Note: the PDK is modified. The flow below ran on ASAP7 with modified .lib files, in which the cells' delays, pin capacitances and power were randomly rescaled. The results are therefore not those of the original ASAP7. The other PDK files (.lef, .gds, wire RC) are unchanged.

--- src/rtl/uart_cmd_pkg.sv ---
// Shared definitions for the UART command parser.
//
// Contents: default frame-start marker, FSM state type and encodings,
// known opcode values, and the frame checksum helper.
//
// Build option: define UART_CMD_PARSER_CHECKSUM_EN to add the trailing
// checksum byte to every frame (and with it the CHK state). Without the
// macro a frame ends at ARG2.
package uart_cmd_pkg;

  localparam logic [7:0] SYNC_BYTE_DEFAULT = 8'hA5;

  localparam logic [7:0] OP_PIXEL = 8'h01;
  localparam logic [7:0] OP_CLEAR = 8'h02;
  localparam logic [7:0] OP_MODE  = 8'h03;

  typedef logic [2:0] state_t;

  localparam state_t ST_IDLE = 3'd0;
  localparam state_t ST_OP   = 3'd1;
  localparam state_t ST_A0   = 3'd2;
  localparam state_t ST_A1   = 3'd3;
  localparam state_t ST_A2   = 3'd4;
`ifdef UART_CMD_PARSER_CHECKSUM_EN
  localparam state_t ST_CHK  = 3'd5;
`endif

  // XOR of the four payload bytes; the sender appends this as the last byte.
  function automatic logic [7:0] frame_chk(input logic [7:0] op,
                                           input logic [7:0] a0,
                                           input logic [7:0] a1,
                                           input logic [7:0] a2);
    return op ^ a0 ^ a1 ^ a2;
  endfunction

endpackage

--- src/rtl/uart_cmd_parser_if.sv ---
// Byte-stream in / command out bundle of the UART command parser.
//
// Signals:
//   byte_data, data_valid : received byte and its one-cycle strobe
//   cmd_valid, cmd_ready  : pending-command handshake
//   cmd_op, cmd_arg       : decoded opcode and {ARG0, ARG1, ARG2}
//   err_chk, err_timeout  : one-cycle error pulses
//   err_overflow          : sticky dropped-frame flag
// Modports: master = byte source / command consumer, slave = parser.
interface uart_cmd_parser_if;

  logic [7:0]  byte_data;
  logic        data_valid;
  logic        cmd_valid;
  logic        cmd_ready;
  logic [7:0]  cmd_op;
  logic [23:0] cmd_arg;
  logic        err_chk;
  logic        err_timeout;
  logic        err_overflow;

  modport master (
    output byte_data, data_valid, cmd_ready,
    input  cmd_valid, cmd_op, cmd_arg, err_chk, err_timeout, err_overflow
  );

  modport slave (
    input  byte_data, data_valid, cmd_ready,
    output cmd_valid, cmd_op, cmd_arg, err_chk, err_timeout, err_overflow
  );

endinterface

--- src/rtl/uart_cmd_timeout.sv ---
// Inter-byte timeout counter for the UART command parser.
//
// Ports:
//   clk, rst   : clock, asynchronous active-high reset
//   active_i   : parser is inside a frame (not IDLE)
//   clear_i    : a byte was received this cycle
//   expire_o   : combinational, high in the cycle the frame must be abandoned
//
// The counter holds zero while idle or when a byte arrives, so a byte in
// the would-be expiry cycle always wins over the timeout.
module uart_cmd_timeout #(
  parameter int TIMEOUT_CYCLES = 1_000_000
) (
  input  logic clk,
  input  logic rst,
  input  logic active_i,
  input  logic clear_i,
  output logic expire_o
);

  localparam int CW = (TIMEOUT_CYCLES > 2) ? $clog2(TIMEOUT_CYCLES) : 1;
  localparam logic [CW-1:0] LAST = CW'(TIMEOUT_CYCLES - 1);

  logic [CW-1:0] count_q, count_d;

  always_comb begin
    count_d  = count_q;
    expire_o = 1'b0;
    if (clear_i || !active_i) begin
      count_d = '0;
    end else if (count_q == LAST) begin
      expire_o = 1'b1;
      count_d  = '0;
    end else begin
      count_d = count_q + CW'(1);
    end
  end

  always_ff @(posedge clk or posedge rst) begin
    if (rst) begin
      count_q <= '0;
    end else begin
      count_q <= count_d;
    end
  end

endmodule

--- src/rtl/uart_cmd_parser.sv ---
// UART command frame parser.
//
// Collects SYNC, OP, ARG0, ARG1, ARG2 [, CHK] from a byte stream and presents
// the decoded command on a valid/ready output that holds until accepted.
//
// Ports:
//   clk  : system clock, rising edge
//   rst  : asynchronous active-high reset
//   bus  : uart_cmd_parser_if.slave (byte input, command output, error flags)
//
// Parameters: TIMEOUT_CYCLES (idle clocks before a partial frame is
// abandoned), SYNC_BYTE (frame start marker, only recognised in IDLE).
//
// Build option: UART_CMD_PARSER_CHECKSUM_EN enables the trailing checksum
// byte and err_chk; otherwise ARG2 ends the frame and err_chk stays 0.
module uart_cmd_parser
  import uart_cmd_pkg::*;
#(
  parameter int         TIMEOUT_CYCLES = 1_000_000,
  parameter logic [7:0] SYNC_BYTE      = SYNC_BYTE_DEFAULT
) (
  input logic              clk,
  input logic              rst,
  uart_cmd_parser_if.slave bus
);

  state_t      state_q, state_d;
  logic [7:0]  op_q, a0_q, a1_q;
`ifdef UART_CMD_PARSER_CHECKSUM_EN
  logic [7:0]  a2_q;
  logic        chk_bad;
  logic        err_chk_q;
`endif
  logic        frame_done;
  logic [23:0] new_arg;
  logic        timeout_hit;

  logic        cmd_valid_q, cmd_valid_d;
  logic [7:0]  cmd_op_q, cmd_op_d;
  logic [23:0] cmd_arg_q, cmd_arg_d;
  logic        err_timeout_q;
  logic        err_overflow_q, err_overflow_d;

  uart_cmd_timeout #(
    .TIMEOUT_CYCLES(TIMEOUT_CYCLES)
  ) u_timeout (
    .clk      (clk),
    .rst      (rst),
    .active_i (state_q != ST_IDLE),
    .clear_i  (bus.data_valid),
    .expire_o (timeout_hit)
  );

  // Frame sequencing. A SYNC value seen after IDLE is plain payload.
  always_comb begin
    state_d    = state_q;
    frame_done = 1'b0;
`ifdef UART_CMD_PARSER_CHECKSUM_EN
    chk_bad    = 1'b0;
`endif
    if (bus.data_valid) begin
      case (state_q)
        ST_IDLE: if (bus.byte_data == SYNC_BYTE) state_d = ST_OP;
        ST_OP:   state_d = ST_A0;
        ST_A0:   state_d = ST_A1;
        ST_A1:   state_d = ST_A2;
`ifdef UART_CMD_PARSER_CHECKSUM_EN
        ST_A2:   state_d = ST_CHK;
        ST_CHK: begin
          state_d = ST_IDLE;
          if (bus.byte_data == frame_chk(op_q, a0_q, a1_q, a2_q)) begin
            frame_done = 1'b1;
          end else begin
            chk_bad = 1'b1;
          end
        end
`else
        ST_A2: begin
          state_d    = ST_IDLE;
          frame_done = 1'b1;
        end
`endif
        default: state_d = ST_IDLE;
      endcase
    end else if (timeout_hit) begin
      state_d = ST_IDLE;
    end
  end

`ifdef UART_CMD_PARSER_CHECKSUM_EN
  assign new_arg = {a0_q, a1_q, a2_q};
`else
  assign new_arg = {a0_q, a1_q, bus.byte_data};
`endif

  // A finished frame is taken if the slot is free or being emptied this
  // very cycle; otherwise it is lost and the overflow flag latches.
  always_comb begin
    cmd_valid_d    = cmd_valid_q;
    cmd_op_d       = cmd_op_q;
    cmd_arg_d      = cmd_arg_q;
    err_overflow_d = err_overflow_q;
    if (frame_done && (!cmd_valid_q || bus.cmd_ready)) begin
      cmd_valid_d = 1'b1;
      cmd_op_d    = op_q;
      cmd_arg_d   = new_arg;
    end else begin
      if (frame_done) err_overflow_d = 1'b1;
      if (cmd_valid_q && bus.cmd_ready) cmd_valid_d = 1'b0;
    end
  end

  always_ff @(posedge clk or posedge rst) begin
    if (rst) begin
      state_q        <= ST_IDLE;
      cmd_valid_q    <= 1'b0;
      cmd_op_q       <= '0;
      cmd_arg_q      <= '0;
      err_timeout_q  <= 1'b0;
      err_overflow_q <= 1'b0;
    end else begin
      state_q        <= state_d;
      cmd_valid_q    <= cmd_valid_d;
      cmd_op_q       <= cmd_op_d;
      cmd_arg_q      <= cmd_arg_d;
      err_timeout_q  <= timeout_hit;
      err_overflow_q <= err_overflow_d;
    end
  end

  // Payload capture; contents are only consumed once the frame completes,
  // so no reset is needed here.
  always_ff @(posedge clk) begin
    if (bus.data_valid) begin
      case (state_q)
        ST_OP: op_q <= bus.byte_data;
        ST_A0: a0_q <= bus.byte_data;
        ST_A1: a1_q <= bus.byte_data;
`ifdef UART_CMD_PARSER_CHECKSUM_EN
        ST_A2: a2_q <= bus.byte_data;
`endif
        default: ;
      endcase
    end
  end

`ifdef UART_CMD_PARSER_CHECKSUM_EN
  always_ff @(posedge clk or posedge rst) begin
    if (rst) begin
      err_chk_q <= 1'b0;
    end else begin
      err_chk_q <= chk_bad;
    end
  end
  assign bus.err_chk = err_chk_q;
`else
  assign bus.err_chk = 1'b0;
`endif

  assign bus.cmd_valid    = cmd_valid_q;
  assign bus.cmd_op       = cmd_op_q;
  assign bus.cmd_arg      = cmd_arg_q;
  assign bus.err_timeout  = err_timeout_q;
  assign bus.err_overflow = err_overflow_q;

endmodule

--- src/flat_wrapper.sv ---
// flat-port wrapper written by rule: the top's interface ports become plain ports
module uart_cmd_parser_flat import uart_cmd_pkg::*;
#(
  parameter int         TIMEOUT_CYCLES = 1_000_000,
  parameter logic [7:0] SYNC_BYTE      = SYNC_BYTE_DEFAULT
)
  (clk, rst, bus_byte_data, bus_data_valid, bus_cmd_ready, bus_cmd_valid, bus_cmd_op, bus_cmd_arg, bus_err_chk, bus_err_timeout, bus_err_overflow);
  uart_cmd_parser_if bus_i ();
  input logic clk;
  input logic rst;
  input wire logic [$bits(bus_i.byte_data)-1:0] bus_byte_data;
  input wire logic [$bits(bus_i.data_valid)-1:0] bus_data_valid;
  input wire logic [$bits(bus_i.cmd_ready)-1:0] bus_cmd_ready;
  output wire logic [$bits(bus_i.cmd_valid)-1:0] bus_cmd_valid;
  output wire logic [$bits(bus_i.cmd_op)-1:0] bus_cmd_op;
  output wire logic [$bits(bus_i.cmd_arg)-1:0] bus_cmd_arg;
  output wire logic [$bits(bus_i.err_chk)-1:0] bus_err_chk;
  output wire logic [$bits(bus_i.err_timeout)-1:0] bus_err_timeout;
  output wire logic [$bits(bus_i.err_overflow)-1:0] bus_err_overflow;
  assign bus_i.byte_data = bus_byte_data;
  assign bus_i.data_valid = bus_data_valid;
  assign bus_i.cmd_ready = bus_cmd_ready;
  assign bus_cmd_valid = bus_i.cmd_valid;
  assign bus_cmd_op = bus_i.cmd_op;
  assign bus_cmd_arg = bus_i.cmd_arg;
  assign bus_err_chk = bus_i.err_chk;
  assign bus_err_timeout = bus_i.err_timeout;
  assign bus_err_overflow = bus_i.err_overflow;
  uart_cmd_parser #(.TIMEOUT_CYCLES(TIMEOUT_CYCLES), .SYNC_BYTE(SYNC_BYTE)) u_core (.clk(clk), .rst(rst), .bus(bus_i));
endmodule
--- config.mk ---
export PLATFORM = asap7
export DESIGN_NAME = uart_cmd_parser_flat
export DESIGN_NICKNAME = d
export VERILOG_FILES = /design/src/rtl/uart_cmd_pkg.sv /design/src/rtl/uart_cmd_parser_if.sv /design/src/rtl/uart_cmd_timeout.sv /design/src/rtl/uart_cmd_parser.sv /design/src/flat_wrapper.sv
export SDC_FILE = /design/constraint.sdc
export NUM_CORES = 1
export LEC_CHECK = 0
export BC_NLDM_LIB_FILES = /design/modified/asap7sc7p5t_AO_RVT_FF_nldm_211120.lib /design/modified/asap7sc7p5t_INVBUF_RVT_FF_nldm_220122.lib /design/modified/asap7sc7p5t_OA_RVT_FF_nldm_211120.lib /design/modified/asap7sc7p5t_SIMPLE_RVT_FF_nldm_211120.lib /design/modified/asap7sc7p5t_SEQ_RVT_FF_nldm_220123.lib
export BUFFER_PORTS_ARGS = -buffer_cell BUFx4_ASAP7_75t_R
export CAP_MARGIN = 5
export CORE_UTILIZATION = 60
export CORNER = BC
export CTS_CLUSTER_SIZE = 24
export DETAILED_ROUTE_END_ITERATION = 7
export PLACE_DENSITY = 0.83
export SYNTH_ARGS = -nofsm -noshare
export SYNTH_HDL_FRONTEND = slang
export SYNTH_SLANG_ARGS = --single-unit
--- constraint.sdc ---
# times in ps, capacitances in fF
create_clock -name clk -period 460 [get_ports clk]
set_clock_uncertainty 20 [all_clocks]
set_input_delay 92 -clock clk [delete_from_list [all_inputs] [get_ports clk]]
set_output_delay 92 -clock clk [all_outputs]
set_load 10 [all_outputs]
--- asap7_excerpts/config.mk ---
# From asap7/config.mk (excerpt)
# The design's config.mk overrides what is set with ?=.
export DONT_USE_CELLS          = *x1p*_ASAP7* *xp*_ASAP7*
export DONT_USE_CELLS          += SDF* ICG*
export IO_PLACER_H             ?= M4
export IO_PLACER_V             ?= M5
export PLACE_DENSITY ?= 0.60
export MIN_ROUTING_LAYER       ?= M2
export MIN_CLK_ROUTING_LAYER   ?= M4
export MAX_ROUTING_LAYER       ?= M7
--- asap7_excerpts/tech.lef ---
# From asap7/lef/asap7_tech_1x_201209.lef (excerpt)
LAYER M2
  TYPE ROUTING ;
  DIRECTION HORIZONTAL ;
  WIDTH 0.018 ;
  PITCH 0.045 0.036 ;
END M2
LAYER M3
  TYPE ROUTING ;
  DIRECTION VERTICAL ;
  PITCH 0.036 ;
  WIDTH 0.018 ;
END M3
LAYER M4
  TYPE ROUTING ;
  DIRECTION HORIZONTAL ;
  PITCH 0.048 ;
  WIDTH 0.024 ;
END M4
LAYER M5
  TYPE ROUTING ;
  DIRECTION VERTICAL ;
  PITCH 0.048 ;
  WIDTH 0.024 ;
END M5
LAYER M6
  TYPE ROUTING ;
  DIRECTION HORIZONTAL ;
  PITCH 0.064 ;
  WIDTH 0.032 ;
END M6
LAYER M7
  TYPE ROUTING ;
  DIRECTION VERTICAL ;
  PITCH 0.064 ;
  WIDTH 0.032 ;
  TYPE ROUTING ;
  DIRECTION VERTICAL ;
END M7
# From asap7/lef/asap7sc7p5t_28_R_1x_220121a.lef (excerpt)
SITE asap7sc7p5t
  CLASS CORE ;
  SIZE 0.054 BY 0.270 ;
END asap7sc7p5t
--- asap7_excerpts/setRC.tcl ---
# From asap7/setRC.tcl (excerpt)
# Resistance in kohm and capacitance in fF, per um of wire. Final timing uses extracted values instead.
set_layer_rc -layer M2 -resistance 4.62311E-02 -capacitance 1.84542E-01
set_layer_rc -layer M3 -resistance 3.63251E-02 -capacitance 1.53955E-01
set_layer_rc -layer M4 -resistance 2.03083E-02 -capacitance 1.89434E-01
set_layer_rc -layer M5 -resistance 1.93005E-02 -capacitance 1.71593E-01
set_layer_rc -layer M6 -resistance 1.18619E-02 -capacitance 1.76146E-01
set_layer_rc -layer M7 -resistance 1.25311E-02 -capacitance 1.47030E-01
set_wire_rc -signal -resistance 3.23151E-02 -capacitance 1.73323E-01
set_wire_rc -clock -resistance 5.13971E-02 -capacitance 1.44549E-01
--- asap7_excerpts/modified/cells.lib ---
/* modified .lib (not the original values) */
/* An excerpt, not the whole library; the values are the modified ones that the flow read. Cells:
   for some kinds of gate, the type with the most instances after synthesis. It also covers part of
   the worst setup path after synthesis. Delay tables are given for some arcs of that path, cut to
   the rows and columns near its slews and loads. Further tables are examples, with their first few
   index points only. All files have the units and conditions of the first. Other cells, attributes
   and tables are omitted. */
/* /design/modified/asap7sc7p5t_AO_RVT_FF_nldm_211120.lib (modified) */
library (asap7sc7p5t_AO_RVT_FF_nldm_211120) {
  delay_model : table_lookup;
  capacitive_load_unit (1,ff);
  leakage_power_unit : "1pW";
  time_unit : "1ps";
  voltage_unit : "1V";
  nom_voltage : 0.77;
  lu_table_template (delay_template_7x7_x1) {
    variable_1 : input_net_transition;
    variable_2 : total_output_net_capacitance;
  }
  power_lut_template (power_template_7x7_x1) {
    variable_1 : input_transition_time;
    variable_2 : total_output_net_capacitance;
  }
  cell (AOI21x1_ASAP7_75t_R) {
    area : 0.11664;
    leakage_power () {
      value : 141.387;
    }
    pin (Y) {
      direction : output;
      function : "(!A1 * !B) + (!A2 * !B)";
      max_capacitance : 23.04;
      timing () {
        related_pin : "A1";
        timing_sense : negative_unate;
        timing_type : combinational;
        cell_rise (delay_template_7x7_x1) {
          index_1 ("5, 10");
          index_2 ("0.36, 0.72, 1.44");
          values ( \
            "9.54902, 11.207, 14.366", \
            "11.0534, 12.8965, 16.1102" \
          );
        }
      }
      internal_power () {
        related_pin : "B";
        when : "(!A1 * !A2)";
        rise_power (power_template_7x7_x1) {
          index_1 ("5, 10, 20");
          index_2 ("0.36, 0.72, 1.44");
          values ( \
            "0.19488, 0.197749, 0.200731", \
            "0.1916, 0.193192, 0.196", \
            "0.194147, 0.194717, 0.195739" \
          );
        }
      }
    }
    pin (A1) {
      direction : input;
      capacitance : 1.153;
      rise_capacitance : 1.13765;
      fall_capacitance : 1.153;
    }
    pin (A2) {
      direction : input;
      capacitance : 1.01349;
      rise_capacitance : 1.01262;
      fall_capacitance : 1.01349;
    }
    pin (B) {
      direction : input;
      capacitance : 1.15471;
      rise_capacitance : 1.15471;
      fall_capacitance : 1.15239;
    }
  }
}
/* /design/modified/asap7sc7p5t_INVBUF_RVT_FF_nldm_220122.lib (modified) */
library (asap7sc7p5t_INVBUF_RVT_FF_nldm_211120) {
  lu_table_template (delay_template_7x7_x1) {
    variable_1 : input_net_transition;
    variable_2 : total_output_net_capacitance;
  }
  cell (BUFx2_ASAP7_75t_R) {
    area : 0.0729;
    leakage_power () {
      value : 179.176;
    }
    pin (Y) {
      direction : output;
      function : "A";
      max_capacitance : 92.16;
      timing () {
        related_pin : "A";
        timing_sense : positive_unate;
        timing_type : combinational;
        cell_fall (delay_template_7x7_x1) {
          index_1 ("10, 20");
          index_2 ("1.44, 2.88, 5.76");
          values ( \
            "21.1965, 24.3156, 29.6541", \
            "25.6036, 28.735, 34.0773" \
          );
        }
      }
    }
    pin (A) {
      direction : input;
      capacitance : 0.55396;
      rise_capacitance : 0.55396;
      fall_capacitance : 0.553638;
    }
  }
  cell (INVx1_ASAP7_75t_R) {
    area : 0.04374;
    leakage_power () {
      value : 47.9458;
    }
    pin (Y) {
      direction : output;
      function : "!A";
      max_capacitance : 46.08;
      timing () {
        related_pin : "A";
        timing_sense : negative_unate;
        timing_type : combinational;
        cell_rise (delay_template_7x7_x1) {
          index_1 ("5, 10");
          index_2 ("0.72, 1.44, 2.88");
          values ( \
            "4.89066, 6.75026, 10.3917", \
            "6.28242, 8.33379, 11.9588" \
          );
        }
      }
    }
    pin (A) {
      direction : input;
      capacitance : 0.478601;
      rise_capacitance : 0.478575;
      fall_capacitance : 0.478601;
    }
  }
}
/* /design/modified/asap7sc7p5t_OA_RVT_FF_nldm_211120.lib (modified) */
library (asap7sc7p5t_OA_RVT_FF_nldm_211120) {
  lu_table_template (delay_template_7x7_x1) {
    variable_1 : input_net_transition;
    variable_2 : total_output_net_capacitance;
  }
  cell (OA211x2_ASAP7_75t_R) {
    area : 0.11664;
    pin (Y) {
      direction : output;
      function : "(A1 * B * C) + (A2 * B * C)";
      max_capacitance : 92.16;
      timing () {
        related_pin : "A2";
        timing_sense : positive_unate;
        timing_type : combinational;
        cell_fall (delay_template_7x7_x1) {
          index_1 ("5, 10, 20");
          index_2 ("1.44, 2.88, 5.76");
          values ( \
            "30.4988, 34.331, 40.5586", \
            "32.2738, 36.0907, 42.3266", \
            "36.4649, 40.2822, 46.4497" \
          );
        }
      }
    }
    pin (A1) {
      direction : input;
      capacitance : 0.459991;
      rise_capacitance : 0.456143;
      fall_capacitance : 0.459991;
    }
    pin (A2) {
      direction : input;
      capacitance : 0.484856;
      rise_capacitance : 0.484557;
      fall_capacitance : 0.484856;
    }
    pin (B) {
      direction : input;
      capacitance : 0.371464;
      rise_capacitance : 0.371464;
      fall_capacitance : 0.365747;
    }
    pin (C) {
      direction : input;
      capacitance : 0.380172;
      rise_capacitance : 0.380172;
      fall_capacitance : 0.373271;
    }
  }
  cell (OA21x2_ASAP7_75t_R) {
    area : 0.10206;
    leakage_power () {
      value : 187.061;
    }
    pin (Y) {
      direction : output;
      function : "(A1 * B) + (A2 * B)";
      max_capacitance : 92.16;
    }
    pin (A1) {
      direction : input;
      capacitance : 0.525603;
      rise_capacitance : 0.518602;
      fall_capacitance : 0.525603;
    }
    pin (A2) {
      direction : input;
      capacitance : 0.551216;
      rise_capacitance : 0.551216;
      fall_capacitance : 0.551158;
    }
    pin (B) {
      direction : input;
      capacitance : 0.540873;
      rise_capacitance : 0.540873;
      fall_capacitance : 0.534864;
    }
  }
}
/* /design/modified/asap7sc7p5t_SIMPLE_RVT_FF_nldm_211120.lib (modified) */
library (asap7sc7p5t_SIMPLE_RVT_FF_nldm_250407) {
  lu_table_template (delay_template_7x7) {
    variable_1 : input_net_transition;
    variable_2 : total_output_net_capacitance;
  }
  power_lut_template (power_template_7x7) {
    variable_1 : input_transition_time;
    variable_2 : total_output_net_capacitance;
  }
  cell (AND2x2_ASAP7_75t_R) {
    area : 0.08748;
    cell_leakage_power : 141.654;
    leakage_power () {
      value : 141.654;
    }
    pin (Y) {
      direction : output;
      function : "(A * B)";
      max_capacitance : 92.16;
      timing () {
        related_pin : "A";
        timing_sense : positive_unate;
        timing_type : combinational;
        cell_rise (delay_template_7x7) {
          index_1 ("5, 10, 20");
          index_2 ("1.44, 2.88, 5.76");
          values ( \
            "25.2149, 29.5324, 36.9802", \
            "26.8979, 31.2113, 38.6493", \
            "29.9015, 34.2378, 41.6978" \
          );
        }
      }
    }
    pin (A) {
      direction : input;
      capacitance : 0.429801;
      rise_capacitance : 0.429801;
      fall_capacitance : 0.421219;
    }
    pin (B) {
      direction : input;
      capacitance : 0.438528;
      rise_capacitance : 0.437866;
      fall_capacitance : 0.438528;
    }
  }
  cell (NAND2x1_ASAP7_75t_R) {
    area : 0.08748;
    cell_leakage_power : 170.143;
    leakage_power () {
      value : 170.143;
    }
    pin (Y) {
      direction : output;
      function : "(!A) + (!B)";
      max_capacitance : 46.08;
      timing () {
        related_pin : "A";
        timing_sense : negative_unate;
        timing_type : combinational;
        cell_rise (delay_template_7x7) {
          index_1 ("5, 10, 20");
          index_2 ("0.72, 1.44");
          values ( \
            "11.3998, 14.3431", \
            "13.8092, 16.7701", \
            "18.0726, 21.5956" \
          );
        }
      }
      internal_power () {
        related_pin : "B";
        rise_power (power_template_7x7) {
          index_1 ("5, 10, 20");
          index_2 ("0.72, 1.44, 2.88");
          values ( \
            "0.170935, 0.186887, 0.201483", \
            "0.155903, 0.169743, 0.185841", \
            "0.150588, 0.158868, 0.169976" \
          );
        }
      }
    }
    pin (A) {
      direction : input;
      capacitance : 0.981872;
      rise_capacitance : 0.981872;
      fall_capacitance : 0.951232;
    }
    pin (B) {
      direction : input;
      capacitance : 0.9833;
      rise_capacitance : 0.981835;
      fall_capacitance : 0.9833;
    }
  }
  cell (NOR2x1_ASAP7_75t_R) {
    area : 0.08748;
    cell_leakage_power : 57.3411;
    leakage_power () {
      value : 57.3411;
    }
    pin (Y) {
      direction : output;
      function : "(!A * !B)";
      max_capacitance : 46.08;
      timing () {
        related_pin : "A";
        timing_sense : negative_unate;
        timing_type : combinational;
        cell_rise (delay_template_7x7) {
          index_1 ("5, 10");
          index_2 ("0.72, 1.44");
          values ( \
            "7.00172, 8.95111", \
            "8.25938, 10.271" \
          );
        }
      }
    }
    pin (A) {
      direction : input;
      capacitance : 0.795291;
      rise_capacitance : 0.768508;
      fall_capacitance : 0.795291;
    }
    pin (B) {
      direction : input;
      capacitance : 0.806059;
      rise_capacitance : 0.806059;
      fall_capacitance : 0.804628;
    }
  }
  cell (OR3x1_ASAP7_75t_R) {
    area : 0.08748;
    pin (Y) {
      direction : output;
      function : "(A) + (B) + (C)";
      max_capacitance : 46.08;
      timing () {
        related_pin : "C";
        timing_sense : positive_unate;
        timing_type : combinational;
        cell_fall (delay_template_7x7) {
          index_1 ("40, 80");
          index_2 ("0.72, 1.44");
          values ( \
            "37.0806, 41.0121", \
            "43.0145, 47.1068" \
          );
        }
      }
    }
    pin (A) {
      direction : input;
      capacitance : 0.496808;
      rise_capacitance : 0.496808;
      fall_capacitance : 0.495875;
    }
    pin (B) {
      direction : input;
      capacitance : 0.466022;
      rise_capacitance : 0.45711;
      fall_capacitance : 0.466022;
    }
    pin (C) {
      direction : input;
      capacitance : 0.491164;
      rise_capacitance : 0.481204;
      fall_capacitance : 0.491164;
    }
  }
  cell (OR4x1_ASAP7_75t_R) {
    area : 0.10206;
    cell_leakage_power : 100.386;
    leakage_power () {
      value : 100.386;
    }
    pin (Y) {
      direction : output;
      function : "(A) + (B) + (C) + (D)";
      max_capacitance : 46.08;
      timing () {
        related_pin : "B";
        timing_sense : positive_unate;
        timing_type : combinational;
        cell_fall (delay_template_7x7) {
          index_1 ("20, 40, 80");
          index_2 ("2.88, 5.76");
          values ( \
            "51.2526, 63.0653", \
            "57.2613, 69.2339", \
            "66.5872, 78.8027" \
          );
        }
      }
    }
    pin (A) {
      direction : input;
      capacitance : 0.499267;
      rise_capacitance : 0.499267;
      fall_capacitance : 0.498089;
    }
    pin (B) {
      direction : input;
      capacitance : 0.46637;
      rise_capacitance : 0.457629;
      fall_capacitance : 0.46637;
    }
    pin (C) {
      direction : input;
      capacitance : 0.465374;
      rise_capacitance : 0.455746;
      fall_capacitance : 0.465374;
    }
    pin (D) {
      direction : input;
      capacitance : 0.479137;
      rise_capacitance : 0.468669;
      fall_capacitance : 0.479137;
    }
  }
  cell (TIEHIx1_ASAP7_75t_R) {
    area : 0.04374;
    cell_leakage_power : 1.52213;
    leakage_power () {
      value : 1.52213;
    }
    pin (H) {
      direction : output;
      function : "1";
    }
  }
  cell (XOR2x2_ASAP7_75t_R) {
    area : 0.16038;
    cell_leakage_power : 299.668;
    leakage_power () {
      value : 299.668;
    }
    pin (Y) {
      direction : output;
      function : "(A * !B) + (!A * B)";
      max_capacitance : 92.16;
      timing () {
        related_pin : "A";
        timing_sense : non_unate;
        timing_type : combinational;
        cell_rise (delay_template_7x7) {
          index_1 ("5, 10");
          index_2 ("1.44, 2.88, 5.76");
          values ( \
            "29.3386, 32.6221, 38.2116", \
            "31.2022, 34.491, 40.0794" \
          );
        }
      }
    }
    pin (A) {
      direction : input;
      capacitance : 0.756828;
      rise_capacitance : 0.698226;
      fall_capacitance : 0.756828;
    }
    pin (B) {
      direction : input;
      capacitance : 0.822122;
      rise_capacitance : 0.822122;
      fall_capacitance : 0.817152;
    }
  }
}
/* /design/modified/asap7sc7p5t_SEQ_RVT_FF_nldm_220123.lib (modified) */
library (asap7sc7p5t_SEQ_RVT_FF_nldm_220123) {
  lu_table_template (delay_template_7x7) {
    variable_1 : input_net_transition;
    variable_2 : total_output_net_capacitance;
  }
  power_lut_template (passive_power_template_7x1) {
    variable_1 : input_transition_time;
  }
  cell (DFFASRHQNx1_ASAP7_75t_R) {
    area : 0.37908;
    leakage_power () {
      value : 419.476;
    }
    pin (QN) {
      direction : output;
      function : "IQN";
      max_capacitance : 46.08;
      timing () {
        related_pin : "CLK";
        timing_sense : non_unate;
        timing_type : rising_edge;
        cell_fall (delay_template_7x7) {
          index_1 ("5, 10, 20");
          index_2 ("2.88, 5.76");
          values ( \
            "57.9782, 69.9235", \
            "59.8852, 71.8269", \
            "63.3629, 75.3052" \
          );
        }
      }
    }
    pin (CLK) {
      direction : input;
      capacitance : 0.367301;
      rise_capacitance : 0.367301;
      fall_capacitance : 0.367159;
      internal_power () {
        when : "(!D * !RESETN * !SETN * !QN)";
        rise_power (passive_power_template_7x1) {
          index_1 ("5, 10, 20");
          values ( \
            "0.28767, 0.283508, 0.279476" \
          );
        }
      }
    }
    pin (D) {
      direction : input;
      capacitance : 0.455103;
      rise_capacitance : 0.455103;
      fall_capacitance : 0.452973;
    }
    pin (RESETN) {
      direction : input;
      capacitance : 0.586124;
      rise_capacitance : 0.586124;
      fall_capacitance : 0.584221;
    }
    pin (SETN) {
      direction : input;
      capacitance : 0.850056;
      rise_capacitance : 0.84834;
      fall_capacitance : 0.850056;
    }
    ff (IQN,IQNN) {
      clear : "!SETN";
      clocked_on : "CLK";
      next_state : "!D";
      preset : "!RESETN";
    }
  }
}
The following results are with the modified .lib, not the original.
After elaboration in Yosys (flattened, before gate mapping)
Index checks and enable logic that the tools add are counted.
{"block": "word_totals", "elab_cells": 46, "inputBits": 12, "regBits": 82}
{"block": "op_classes", "n_bitwise": 1, "n_eq_ne": 7, "addsub": 1, "reduce_logical": 15, "muxes": 12}
{"op": "2-to-1 mux 20 bit", "n": 2}
{"op": "adder 20 x 1 -> 20 bit, second input constant", "n": 1}
{"op": "equality test 20 bit, second input constant", "n": 1}
{"op": "one-hot mux 3 bit (4 select lines)", "n": 1}
{"op": "AND reduction 2 bit", "n": 5}
{"op": "2-to-1 mux 3 bit", "n": 3}
{"op": "equality test 8 bit, second input constant", "n": 1}
{"op": "equality test 3 x 2 -> 1 bit, second input constant", "n": 2}
{"op": "2-to-1 mux 1 bit", "n": 6}
{"op": "nonzero test 2 bit", "n": 2}
{"op": "equality test 3 x 1 -> 1 bit, second input constant", "n": 1}
{"op": "equality test 3 bit, second input constant", "n": 1}
{"op": "zero test 3 bit", "n": 1}
{"op": "!= test 3 x 2 -> 1 bit, second input constant", "n": 1}
{"op": "nonzero test 3 bit", "n": 1}
{"op": "logical AND 1 bit", "n": 2}
{"op": "zero test 1 bit", "n": 2}
{"op": "logical OR 1 bit", "n": 2}
{"op": "NOT 1 bit", "n": 1}

Logic depth before layout (Yosys ltp)
{"block": "depth", "depth_word": 6, "ltp_mapped": 6, "depth_no_buf": 4}

By module
A second synthesis with hierarchy kept.
{"block": "unflattened", "hier_cells": 364, "hier_area_um2": 54.048}
{"module": "uart_cmd_parser", "seq_area_each_um2": 21.403, "cells_per_inst": 257, "area_each_um2": 38.039, "instances": 1}
{"module": "uart_cmd_timeout", "seq_area_each_um2": 7.582, "cells_per_inst": 107, "area_each_um2": 16.009, "instances": 1}

Worst setup path after synthesis
No wires, ideal clock.
{"block": "synth_timing", "kind": "reg2reg", "from": "register u_core.u_timeout.count_q[6]", "to": "register u_core.u_timeout.count_q[17]", "path_stages_with_launch": 6, "setup_slack_ps": 157.6, "synth_period_minus_slack_ps": 302.4, "t_arrival_ps": 275.8, "path_buffers": 1, "path_cell_list": "DFFASRHQNx1 > OR4x1 > OR4x1 > OR3x1 > OA211x2 > BUFx2"}
{"block": "synth_between", "elab_chain_len": 3, "word_cells_on_any_way": 4, "classes_between": "add/sub (1); eq/ne (1); mux (2)"}
{"item": "start: declaration", "line": "uart_cmd_timeout.sv:24", "rtl": "logic [CW-1:0] count_q, count_d;"}
{"item": "start signal: assignment", "line": "uart_cmd_timeout.sv:43", "rtl": "count_q <= count_d;"}
{"item": "adder 20 x 1 -> 20 bit or equality test 20 bit (tied branches)", "line": "uart_cmd_timeout.sv:35, uart_cmd_timeout.sv:31"}
{"item": "2-to-1 mux 20 bit (*)", "line": "uart_cmd_timeout.sv:31", "rtl": "end else if (count_q == LAST) begin"}
{"item": "2-to-1 mux 20 bit (*)", "line": "uart_cmd_timeout.sv:29", "rtl": "if (clear_i || !active_i) begin"}
{"item": "via u_core.u_timeout.count_d[17]", "line": "uart_cmd_timeout.sv:24"}
Mark *: on every way through the listed nets, which the timed path passes. The rest lies on a longest branch.
A chain may end at the register's enable or synchronous reset.

Final worst setup path
{"block": "layout_timing", "from": "register u_core.u_timeout.count_q[0]", "to": "register u_core.state_q[2]"}
{"block": "layout_between", "elab_chain_len": 5}
{"item": "equality test 20 bit", "line": "uart_cmd_timeout.sv:31"}
{"item": "2-to-1 mux 1 bit", "line": "uart_cmd_timeout.sv:31"}
{"item": "2-to-1 mux 1 bit", "line": "uart_cmd_timeout.sv:29"}
{"item": "nonzero test 2 bit (no source line)"}
{"item": "AND reduction 2 bit (no source line)"}
{"item": "end signal: assignment", "line": "uart_cmd_parser.sv:122", "rtl": "state_q <= state_d;"}
{"item": "end: declaration", "line": "uart_cmd_parser.sv:27", "rtl": "state_t state_q, state_d;"}
No other way between the ends.

Use of the excerpt's cells after synthesis
{"cell_type": "DFFASRHQNx1", "n": 58, "total_area_um2": 21.987}
{"cell_type": "INVx1", "n": 47, "total_area_um2": 2.056}
{"cell_type": "NAND2x1", "n": 40, "total_area_um2": 3.499}
{"cell_type": "AND2x2", "n": 27, "total_area_um2": 2.362}
{"cell_type": "OA21x2", "n": 26, "total_area_um2": 2.654}
{"cell_type": "AOI21x1", "n": 25, "total_area_um2": 2.916}
{"cell_type": "BUFx2", "n": 20, "total_area_um2": 1.458}
{"cell_type": "NOR2x1", "n": 13, "total_area_um2": 1.137}
{"cell_type": "OR4x1", "n": 10, "total_area_um2": 1.021}
{"cell_type": "OR3x1", "n": 7, "total_area_um2": 0.612}
{"cell_type": "OA211x2", "n": 5, "total_area_um2": 0.583}
{"cell_type": "XOR2x2", "n": 2, "total_area_um2": 0.321}
{"cell_type": "TIEHIx1", "n": 1, "total_area_um2": 0.044}
{"cell_type": "types not in the excerpt (12)", "n": 75, "total_area_um2": 12.101}
{"cell_type": "total", "n": 356, "total_area_um2": 52.750}

Cell delays on the worst setup path before layout
No wires, ideal clock.
{"block": "synth_launch", "kind": "reg2reg", "launch_clock_arrival_ps": 0.0}
{"cell_type": "DFFASRHQNx1", "arc": "CLK to QN", "edge_in_out": "rise to fall", "input_slew_ps": 0.0, "load_cap_fF": 4.30, "cell_delay_ps": 62.0}
{"cell_type": "OR4x1", "arc": "B to Y", "edge_in_out": "fall to fall", "input_slew_ps": 41.6, "load_cap_fF": 3.82, "cell_delay_ps": 61.5}
{"cell_type": "OR4x1", "arc": "B to Y", "edge_in_out": "fall to fall", "input_slew_ps": 38.3, "load_cap_fF": 4.09, "cell_delay_ps": 61.8}
{"cell_type": "OR3x1", "arc": "C to Y", "edge_in_out": "fall to fall", "input_slew_ps": 40.0, "load_cap_fF": 0.94, "cell_delay_ps": 38.3}
{"cell_type": "OA211x2", "arc": "A2 to Y", "edge_in_out": "fall to fall", "input_slew_ps": 15.2, "load_cap_fF": 0.55, "cell_delay_ps": 32.1}
{"cell_type": "BUFx2", "arc": "A to Y", "edge_in_out": "fall to fall", "input_slew_ps": 12.3, "load_cap_fF": 0.45, "cell_delay_ps": 20.1}
{"block": "synth_path_end", "t_arrival_ps": 275.8, "required_time_ps": 433.4, "setup_slack_ps": 157.6}

The following results are with the modified .lib, not the original.
==> flow_metrics.env <==
export IMPL_drc=0
export IMPL_power_total_uw=1050
export IMPL_grt_pass1_wl_mm=1.48
export IMPL_pwr_share_comb_pct=46.6
export IMPL_ys_types=25
export IMPL_avgSynthCellArea_sq_um=0.148
export IMPL_core_area_sq_um=85.8
export IMPL_vias=3387
export IMPL_drive_above_1_share_pct=28.2
export IMPL_rsz0062_at_grt="no"
export IMPL_synth_seq_area_share_pct=54.9
export IMPL_fin_tns_setup_ps=0
export IMPL_post_cts_resized=0
export IMPL_status="complete, no violations"
export IMPL_crit_path_max_fanout=14
export IMPL_dr_pass1_iters=3
export IMPL_r2r_setup_slack_ps=97
export IMPL_dieArea_sq_um=129
export IMPL_ys_ff_latch=82
export IMPL_clkSlewWorstSetupHoldPaths_ps=36
export IMPL_start_util_pct=61.5
export IMPL_tightestPinTransition_ps=163
export IMPL_cp_cell_sequence="OR5x1, OR5x1, OR4x1, AO32x1"
export IMPL_p_int_uw=620
export IMPL_cts_hold_buf=0
export IMPL_root_buffer="BUFx2"
export IMPL_grt_max_degree=35
export IMPL_slew_viol_final=0
export IMPL_setup_viol=0
export IMPL_hold_viol=0
export IMPL_diodes=0
export IMPL_start_kind="register"
export IMPL_slew_headroom_pct=48.9
export IMPL_wl_um=886
export IMPL_wl_per_cell_um=1.69
export IMPL_nNetsFinal=464
export IMPL_switching_power_uw=426
export IMPL_critPathRequiredTime_ps=500
export IMPL_postCtsSetupRepairBufs=0
export IMPL_gp_routability_congestion=0.509
export IMPL_swShare_pct=40.7
export IMPL_row_count=34
export IMPL_max_freq_ghz=2.76
export IMPL_die_w_um=11.4
export IMPL_critPathCaptureType="register"
export IMPL_ir_drop_mv=5.05
export IMPL_yosysWarnings=1
export IMPL_post_route_period_util_pct=78.9
export IMPL_worstPathArrival_ps=403
export IMPL_clk_path_buf_depth=2
export IMPL_overflow=0
export IMPL_syn_area_sq_um=52.8
export IMPL_path_class="register to register"
export IMPL_cts_tree="done"
export IMPL_cts_made_buffers=9
export IMPL_drt_iter0_markers=109
export IMPL_cts_htree_levels=3
export IMPL_final_seq_area_sq_um=29.0
export IMPL_n_fill_cell=430
export IMPL_place_hpwl_um=625
export IMPL_via_per_inst=6.45
export IMPL_post_route_min_period_ps=363
export IMPL_die_h_um=11.4
export IMPL_track_usage_pct=9.07
export IMPL_max_stage_delay_ps=90
export IMPL_grt_pass1_vias=3169
export IMPL_pin_count=48
export IMPL_pwr_density_cell_mw_per_mm2=16800
export IMPL_path_common_cell="OR5x1"
export IMPL_clk_latency_ps=66
export IMPL_power_frac_clock_pct=15.3
export IMPL_final_cell_mix="DFFASRHQNx1, TIEHIx1, INVx1"
export IMPL_multiInputGateArea_sq_um=20.2
export IMPL_cts_sinks=82
export IMPL_area_growth_syn_to_layout_pct=18.2
export IMPL_numPortBuffers=46
export IMPL_maxCapViolCount=0
export IMPL_netlist_instances=356
export IMPL_seqPwrFrac_pct=38.2
export IMPL_hp_class="register to register"
export IMPL_ant_nets=0
export IMPL_leakage_uw=0.0634
export IMPL_whs_ps=22.4
export IMPL_slowest_stage="OR5x1"
[cells in the mapped netlist, drive strengths merged]
library cell	n	area, sq um
DFFASRHQN	58	22.0
INV	47	2.06
NAND2	40	3.50
AND2	27	2.36
OA21	26	2.65
AOI21	25	2.92
DFFHQN	24	7.00
BUF	20	1.46
AND3	16	1.40
NOR2	13	1.14
AO21	11	0.962
OR4	10	1.02
OR3	7	0.612
OAI21	6	0.700
OA211	5	0.583
AND4	4	0.408
OR2	4	0.350
OR5	4	0.467
AO32	2	0.233
XOR2	2	0.321
AO221	1	0.146
AO31	1	0.233
NOR3	1	0.160
TIEHI	1	0.0437
TIELO	1	0.0437
[logic make-up after synthesis]
| logic type | after synthesis | synth area share [%] |
|---|---|---|
| AND/OR/NAND/NOR | 126 | 21.6 |
| flip-flops | 82 | 54.9 |
| AO/OA/AOI/OAI | 77 | 16.0 |
| buffers and inverters | 67 | 6.66 |
| XOR/XNOR | 2 | 0.608 |
| other | 2 | 0.166 |
[stage by stage]
stage	std cells	setup slack, ps	area (sq um)	utilization (%)
after floorplan	413	158	55.2	-
after detailed placement	509	89.8	60.7	70.8
final	525	97.1	62.3	72.7
after global routing	525	83.7	62.3	72.7
after global placement	509	96.0	60.7	70.8
after CTS	525	100	62.3	72.7
[worst max-delay path: cells and delay by family (launching register included)]
| family | cells | cell delay (ps) |
|---|---|---|
| DFF | 1 | 71 |
| and+or+nand+nor | 3 | 217 |
| AOI/OAI and AO/OA | 1 | 45 |
[power by group through the flow]
stage                     sequential [uW]  clock (uW)  combinational (uW)
final                                 399         159                 487
after floorplan                       397           0                 371
after CTS                             399         160                 489
after detailed placement              406           0                 488
after global placement                406           0                 482
after global routing                  405         167                 504
[layer usage]
| metal | vias to the layer above | wire length, um | GRT usage (%) |
|---|---|---|---|
| M7 | - | 0 | 0 |
| M6 | 0 | 0 | 0 |
| M5 | 0 | 28 | 3.34 |
| M4 | 32 | 91 | 2.75 |
| M3 | 195 | 424 | 17.0 |
| M2 | 1872 | 342 | 21.8 |
| M1 | 1288 | - | - |
[worst paths after layout]
path,start,endpoint,cells after the start
setup / recovery,u_core.u_timeout.count_q[0],u_core.state_q[2],4
hold / removal,u_core.op_q[6],u_core.bus.cmd_op[6],1
setup reg to reg,u_core.u_timeout.count_q[0],u_core.state_q[2],4
hold reg to reg,u_core.op_q[6],u_core.bus.cmd_op[6],1
max in group asynchronous,rst,u_core.bus.cmd_arg[7],3
min in group asynchronous,rst,u_core.u_timeout.count_q[3],2
[state kept, by name, summed over array words and instances, names as in the netlist, 3 cells and up]
signal,flops
u_core.bus.cmd_arg,24
u_core.u_timeout.count_q,20
u_core.a0_q,8
u_core.a1_q,8
u_core.bus.cmd_op,8
u_core.op_q,8
u_core.state_q,3
[area by class of cell]
cell class / instances / area share [%]
Clock buffer: 12 / 2.13
Clock inverter: 4 / 0.514
Inverter: 47 / 3.30
Multi-Input combinational cell: 205 / 32.3
Sequential cell: 82 / 46.5
Tap cell: 68 / 3.18
Tie cell: 59 / 4.14
Timing Repair Buffer: 48 / 7.90
Power figures use the tool's default switching activity.
